**config.mk**
```make
export PLATFORM = asap7
export DESIGN_NAME = ram_dual_lane
export DESIGN_NICKNAME = d
export VERILOG_FILES = /design/src/rtl/ram_dual_lane.sv
export SDC_FILE = /design/constraint.sdc
export NUM_CORES = 1
export LEC_CHECK = 0
export ABC_AREA = 1
export BUFFER_PORTS_ARGS = -buffer_cell BUFx2_ASAP7_75t_R
export CAP_MARGIN = 20
export CORE_ASPECT_RATIO = 0.9
export CORE_MARGIN = 2.5
export CORE_UTILIZATION = 56
export CORNER = BC
export CTS_CLUSTER_DIAMETER = 20
export DETAILED_ROUTE_END_ITERATION = 8
export MAX_ROUTING_LAYER = M5
export PLACE_DENSITY = 0.8
export SYNTH_ARGS = -nofsm -noshare
export SYNTH_HDL_FRONTEND = slang
export SYNTH_SLANG_ARGS = --single-unit
```
**constraint.sdc**
```tcl
# times in ps, capacitances in fF
create_clock -name clk -period 150 [get_ports clk]
set_input_delay 15 -clock clk [delete_from_list [all_inputs] [get_ports clk]]
set_output_delay 15 -clock clk [all_outputs]
set_load 1 [all_outputs]
```
**src/rtl/ram_dual_lane.sv**
```systemverilog
// ram_dual_lane: word-write / lane-read RAM with a per-word "written" bitmap.
//
// Storage is 2**DEPTH words of WIDTH bits. Each word splits into RATIO lanes of
// LW = WIDTH/RATIO bits, and lane 0 is the most significant slice.
// Writes are per-lane masked. Reads return one lane per request.
// A read and a write to the same word in the same cycle are write-first.
//
// Ports:
//   clk           rising-edge system clock
//   reset_n       asynchronous active-low reset (storage array is not reset)
//   wr_en         write request
//   wr_lane_en    per-lane write enable, bit i -> lane i
//   wr_addr       write word address
//   din           write data, full word
//   rd_en         read request, one per cycle, no bubbles
//   rd_addr       {word, lane} read address
//   dout          read lane data, held between reads
//   rd_valid      one-cycle pulse per completed read (latency 1 + OUT_REG)
//   rd_unwritten  word read has not been written since reset (with rd_valid)
module ram_dual_lane #(
  parameter int DEPTH   = 4,
  parameter int WIDTH   = 8,
  parameter int RATIO   = 2,
  parameter int OUT_REG = 0,
  localparam int LW     = WIDTH / RATIO,
  localparam int LR     = $clog2(RATIO)
) (
  input  logic                  clk,
  input  logic                  reset_n,
  input  logic                  wr_en,
  input  logic [RATIO-1:0]      wr_lane_en,
  input  logic [DEPTH-1:0]      wr_addr,
  input  logic [WIDTH-1:0]      din,
  input  logic                  rd_en,
  input  logic [DEPTH+LR-1:0]   rd_addr,
  output logic [LW-1:0]         dout,
  output logic                  rd_valid,
  output logic                  rd_unwritten
);

  localparam int LRW = (LR > 0) ? LR : 1;

  logic [WIDTH-1:0]      mem [2**DEPTH];
  logic [2**DEPTH-1:0]   written;

  logic [DEPTH-1:0]      rd_word;
  logic [LRW-1:0]        rd_lane;
  logic [WIDTH-1:0]      merged;
  logic [LW-1:0]         lane_data;
  logic                  wr_any;
  logic                  wr_hit;

  logic                  s1_valid;
  logic [LW-1:0]         s1_data;
  logic                  s1_unw;

  assign rd_word = rd_addr[DEPTH+LR-1:LR];

  if (LR > 0) begin : g_lane
    assign rd_lane = rd_addr[LRW-1:0];
  end else begin : g_nolane
    assign rd_lane = '0;
  end

  assign wr_any = wr_en && (|wr_lane_en);
  assign wr_hit = wr_any && (wr_addr == rd_word);

  // Storage: no reset; writes are suppressed while reset_n is low.
  always_ff @(posedge clk) begin
    if (reset_n && wr_en) begin
      for (int unsigned i = 0; i < RATIO; i++) begin
        if (wr_lane_en[i])
          mem[wr_addr][WIDTH-1-i*LW -: LW] <= din[WIDTH-1-i*LW -: LW];
      end
    end
  end

  always_ff @(posedge clk or negedge reset_n) begin
    if (!reset_n)
      written <= '0;
    else if (wr_any)
      written[wr_addr] <= 1'b1;
  end

  // Write-first bypass: enabled lanes of a same-word write replace the stored
  // slices before the requested lane is selected.
  always_comb begin
    merged    = mem[rd_word];
    lane_data = '0;
    if (wr_en && (wr_addr == rd_word)) begin
      for (int unsigned i = 0; i < RATIO; i++) begin
        if (wr_lane_en[i])
          merged[WIDTH-1-i*LW -: LW] = din[WIDTH-1-i*LW -: LW];
      end
    end
    for (int unsigned k = 0; k < RATIO; k++) begin
      if (rd_lane == LRW'(k))
        lane_data = merged[WIDTH-1-k*LW -: LW];
    end
  end

  always_ff @(posedge clk or negedge reset_n) begin
    if (!reset_n) begin
      s1_valid <= 1'b0;
      s1_data  <= '0;
      s1_unw   <= 1'b0;
    end else begin
      s1_valid <= rd_en;
      if (rd_en) begin
        s1_data <= lane_data;
        s1_unw  <= !(written[rd_word] || wr_hit);
      end
    end
  end

  if (OUT_REG != 0) begin : g_oreg
    logic          s2_valid;
    logic [LW-1:0] s2_data;
    logic          s2_unw;

    always_ff @(posedge clk or negedge reset_n) begin
      if (!reset_n) begin
        s2_valid <= 1'b0;
        s2_data  <= '0;
        s2_unw   <= 1'b0;
      end else begin
        s2_valid <= s1_valid;
        if (s1_valid) begin
          s2_data <= s1_data;
          s2_unw  <= s1_unw;
        end
      end
    end

    assign dout         = s2_data;
    assign rd_valid     = s2_valid;
    assign rd_unwritten = s2_unw;
  end else begin : g_direct
    assign dout         = s1_data;
    assign rd_valid     = s1_valid;
    assign rd_unwritten = s1_unw;
  end

endmodule

```
==> results of run 1 <==
==> worst reg2reg max path: stages (launching register included) <==
cell and delay, ps:
DFFHQNx1 42, AO21x1 19, AO21x1 18, NAND2x1 13, NAND2x1 9, NAND2x1 10, OAI21x1 9, AOI21x1 9
==> where the power goes <==
group          switching (mW)  internal, mW
clock                   0.738         0.731
sequential              0.132          1.83
combinational           0.434         0.447
total                    1.30          3.01
==> flip-flops by register name, summed over array words and instances (netlist names) <==
register,flops
rd_unwritten,1
rd_valid,1
written,16
mem,128
dout,4
==> per-stage QoR <==
step           setup TNS [ps]  hold slack [ps]  utilization [%]  area (um^2)  setup slack [ps]
3_3_place_gp             -692             24.0             62.8          123             -18.1
5_1_grt                 -1.65            0.492             67.6          133             -1.59
4_1_cts                     0           0.0799             67.3          132              2.00
6_report                    0             3.13             67.6          133              2.72
2_1_floorplan               0            -1.90                -          113              2.69
3_5_place_dp             -795             24.0             62.8          123             -20.2
==> metal layers <==
layer | routed length [um] | global-route usage [%] | share of wire [%]
M2 | 981 | 20.1 | 41
M6 | 0 | - | 0
M5 | 51 | 1.88 | 2.2
M3 | 1070 | 14.2 | 45
M4 | 264 | 2.40 | 11
M7 | 0 | - | 0
==> cell type report <==
cell class	instances	area [um^2]	share of cell area, %
Clock buffer	18	3.48	2.63
Clock inverter	14	3.03	2.28
Inverter	92	4.14	3.12
Multi-Input combinational cell	608	58.8	44.3
Sequential cell	150	45.7	34.4
Tap cell	98	2.86	2.15
Tie cell	22	0.962	0.725
Timing Repair Buffer	143	13.8	10.4
==> cell usage after synthesis (all sizes together) <==
| master | instances |
|---|---|
| NAND2 | 176 |
| DFFHQN | 128 |
| AO21 | 115 |
| OA21 | 112 |
| INV | 92 |
| AOI21 | 74 |
| NOR2 | 66 |
| BUF | 45 |
| OAI21 | 25 |
| DFFASRHQN | 22 |
| AND2 | 19 |
| AND3 | 11 |
| NAND3 | 5 |
| XNOR2 | 4 |
| AO221 | 1 |
| TIEHI | 1 |
==> worst paths after layout <==
| path | endpoint | slack [ps] | depth (start not counted) |
|---|---|---|---|
| max in group asynchronous | written[10] | 125 | 5 |
| setup reg to reg | dout[2] | 5 | 7 |
| setup / recovery | dout[0] | 3 | 2 |
| hold / removal | written[10] | 3 | 4 |
| min in group asynchronous | dout[0] | 5 | 5 |
| hold reg to reg | mem[10][3] | 44 | 2 |
==> cells by family after synthesis <==
group	Yosys count	synth area share [%]
xor+xnor	4	0.609
other cells	1	0.0389
simple gates	277	22.1
compound gates	327	29.5
buf+inv	137	7.08
flops	150	40.6
==> repair_timing <==
action	4_1_cts	5_1_grt
endpoints found under the hold margin	114	1
endpoints found under the setup margin	0	5
hold buffers	30	1
setup buffers	0	5
resized for setup	0	3
==> results.yml, run 1 <==
clocking:
  cts_buffers: 17
  htreeDepth: 4
  cts_tree: "done"
  clock_path_buffers: 2
  root_buffer: "BUFx4"
  cts.sinks: 150
  cts.clk_slew.worst_paths_ps: 15
  clock_latency_ps: 64
layout:
  layout_commonest_cell: "NAND2x1"
  num_antenna_cells: 0
  n_fill_cell: 971
  final_cell_mix: "NAND2x1 (174), DFFHQNx1 (128), AO21x1 (115)"
  fin_nets: 1057
  synthToLayoutAreaGrowth_pct: 18.0
  drive_gt1_share_pct: 30.3
  fin_cells: 1145
worst_setup_path:
  worst-setup-path-type: "flip-flop to output pin"
  critPathBufInv: 2
  crit_path_max_incr_delay_ps: 44
  crit_required_ps: 135
  crit_slowest_cell: "DFFASRHQNx1"
  reg2reg_from: "mem[8][2]"
  endpoint_kind: "output pin"
  cp_max_fo: 2
  crit_arrival_ps: 132
  start_kind: "flip-flop"
  critPathLaunch: "dout[0]"
  crit_chain: "INVx2 > BUFx2"
  cp_top_family: "flip-flops"
sta:
  drv_slew: 0
  setup_viol: 0
  min_period_over_period_pct: 98.2
  tightest_slew_ps: 78.7
  fin_skew_ps: 3.93
  timing.fmax_ghz: 6.79
  slew_headroom_pct: 75.4
  hold_violations: 0
  layout_min_cycle_time_ps: 147
placement:
  gp_congestion: 0.665
  portBuffers: 28
  dp_cells: 1077
  dp_hpwl_mm: 1.71
global_route:
  track_usage_pct: 10.3
  grt_max_degree: 37
  grt_pass1_wl_mm: 3.70
  gr-total-overflow: 0
  grt_pass1_vias: 7052
route:
  post-route-drc-count: 0
  vias: 7966
  drtAntennaViolNets: 0
  viasPerCell: 6.96
  wl_mm: 2.37
  dr.pass1.iters: 4
  drt_iter0_markers: 186
  post_drt_wl_per_cell_um: 2.07
hold_path:
  hold_class: "input port to flip-flop"
  hp-start: "wr_addr[3]"
floorplan:
  io_pins: 29
  rows: 49
  die_area_um2: 368
  coreArea_um2: 196
  die_w_um: 19.9
  start_util_pct: 57.2
  dieHeight_um: 18.4
synthesis:
  yosys.cell_types.count: 25
  synth_top_area_share_pct: 33.2
  synth_area_um2: 112
  yosys-top-cells-area: "DFFHQNx1 (33%), NAND2x1 (14%), OA21x2 (10%), AO21x1 (8.9%), AOI21x1 (7.7%)"
  synth-seq-cells: 150
  syn_inst: 896
  ys_warn_count: 1
  synth_top_area_cell: "DFFHQNx1"
  synth_area_per_cell_um2: 0.125
  yosysSeqAreaShare_pct: 40.6
power:
  p_total_mw: 4.32
  p_leak_nw: 82.5
  peakVddDrop_mv: 13.5
  power.density_mw_per_mm2: 32500
outcome:
  outcome: "completed"
job:
  cap_violations: 0
(Power assumes the default switching activity.)
==> inputs of run 2 (changes only) <==
--- a/config.mk
+++ b/config.mk
@@ -16,6 +16,8 @@
 export DETAILED_ROUTE_END_ITERATION = 8
 export MAX_ROUTING_LAYER = M5
 export PLACE_DENSITY = 0.8
+export SETUP_SLACK_MARGIN = 40.0
+export SKIP_CTS_REPAIR_TIMING = 1
 export SYNTH_ARGS = -nofsm -noshare
 export SYNTH_HDL_FRONTEND = slang
 export SYNTH_SLANG_ARGS = --single-unit
==> constraint.sdc (replaced) <==
# times in ps, capacitances in fF
create_clock -name clk -period 125 [get_ports clk]
set_input_delay 12.5 -clock clk [delete_from_list [all_inputs] [get_ports clk]]
set_output_delay 12.5 -clock clk [all_outputs]
set_load 1 [all_outputs]
==> results.yml, run 2 (synthesis results as in run 1) <==
worst_setup_path:
  reg2reg_from: "mem[0][6]"
  endpoint_kind: "flip-flop"
  worst-setup-path-type: "flip-flop to flip-flop"
  crit_arrival_ps: 190
  cp_max_fo: 2
  start_kind: "flip-flop"
  crit_required_ps: 172
  r2r_slack_ps: -17
  critPathLaunch: "mem[0][6]"
sta:
  rsz0062_at_grt: "true"
  setup_viol: 11
  fin_skew_ps: 5.12
  layout_min_cycle_time_ps: 142
  tightest_slew_ps: 68.2
  slew_headroom_pct: 78.7
  timing.fmax_ghz: 7.03
  min_period_over_period_pct: 114
  fin_ws_ps: -17.3
  drv_slew: 0
  timing.setup.tns_ps: -160
  hold_violations: 0
power:
  p_leak_nw: 89.3
  power.density_mw_per_mm2: 40700
  peakVddDrop_mv: 17.8
floorplan:
  die_w_um: 19.9
  rows: 49
  io_pins: 29
  coreArea_um2: 196
  dieHeight_um: 18.4
  die_area_um2: 368
  start_util_pct: 57.2
hold_path:
  hp-start: "din[3]"
  hold_class: "input port to flip-flop"
global_route:
  track_usage_pct: 10.6
  grt_pass1_vias: 7330
  grt_max_degree: 31
  gr-total-overflow: 0
  grt_pass1_wl_mm: 3.83
route:
  drtAntennaViolNets: 0
  post-route-drc-count: 0
  vias: 8303
  dr.pass1.iters: 4
  post_drt_wl_per_cell_um: 2.06
  viasPerCell: 6.89
  wl_mm: 2.48
  drt_iter0_markers: 179
placement:
  portBuffers: 28
  gp_congestion: 0.650
  dp_hpwl_mm: 1.80
  place_ws_ps: -45.8
layout:
  final_util_pct: 72.0
  drive_gt1_share_pct: 38.5
  layout_commonest_cell: "NAND2x1"
  final_cell_mix: "NAND2x1 (142), BUFx3 (132), DFFHQNx1 (128)"
  synthToLayoutAreaGrowth_pct: 25.8
  num_antenna_cells: 0
  top_register: "mem"
  fin_nets: 1117
  largest_reg_flops: 128
outcome:
  outcome: "finished, violations left"
  violations: "setup timing"
clocking:
  clock_path_buffers: 2
  root_buffer: "BUFx4"
  clock_latency_ps: 65
  cts.sinks: 150
  cts.clk_slew.worst_paths_ps: 12
  cts_tree: "done"
  htreeDepth: 4
  cts_buffers: 17
job:
  cap_violations: 0
[run 2: final cells by class]
class | instances | area, um^2
Inverter | 92 | 4.34
Sequential cell | 150 | 45.7
Timing Repair Buffer | 203 | 18.9
Tie cell | 22 | 0.962
Fill cell | 944 | 55.0
Clock buffer | 26 | 5.76
Clock inverter | 6 | 0.525
Multi-Input combinational cell | 608 | 62.5
Tap cell | 98 | 2.86
[run 2: where the power goes]
group          switching [mW]  total [mW]  internal [mW]
sequential              0.146        2.35           2.20
combinational           0.598        1.31          0.711
clock                   0.762        2.10           1.34
[run 2: critical path, stage by stage (launching register included)]
cell	delay (ps)
DFFHQNx1	36
INVx1	11
OA21x2	19
OAI21x1	9
NAND2x1	10
NAND2x1	9
NAND3x1	15
AOI21x1	9
AOI21x1	8
[run 2: through the flow]
stage / instance area (um^2) / cells / hold WS, ps / total power, mW
after floorplan: 118 / 917 / -4.40 / 3.29
after global placement: 131 / 1134 / 22.2 / 3.63
after detailed placement: 131 / 1134 / 22.6 / 3.64
after CTS: 138 / 1166 / -43.7 / 5.69
after global routing: 141 / 1205 / 0.220 / 5.88
final: 141 / 1205 / 0.503 / 5.76
[run 2: path summary, 6_finish.rpt]
kind | end | cells past startpoint
setup / recovery | dout[2] | 8
max in group asynchronous | dout[1] | 6
setup reg to reg | dout[2] | 8
min in group asynchronous | written[11] | 5
hold reg to reg | mem[13][0] | 2
hold / removal | dout[3] | 6
[run 2: metal layers]
metal | wire length, um | track usage, %
M5 | 47 | 1.72
M4 | 334 | 2.19
M7 | 0 | -
M3 | 1110 | 14.5
M2 | 991 | 21.2
M6 | 0 | -
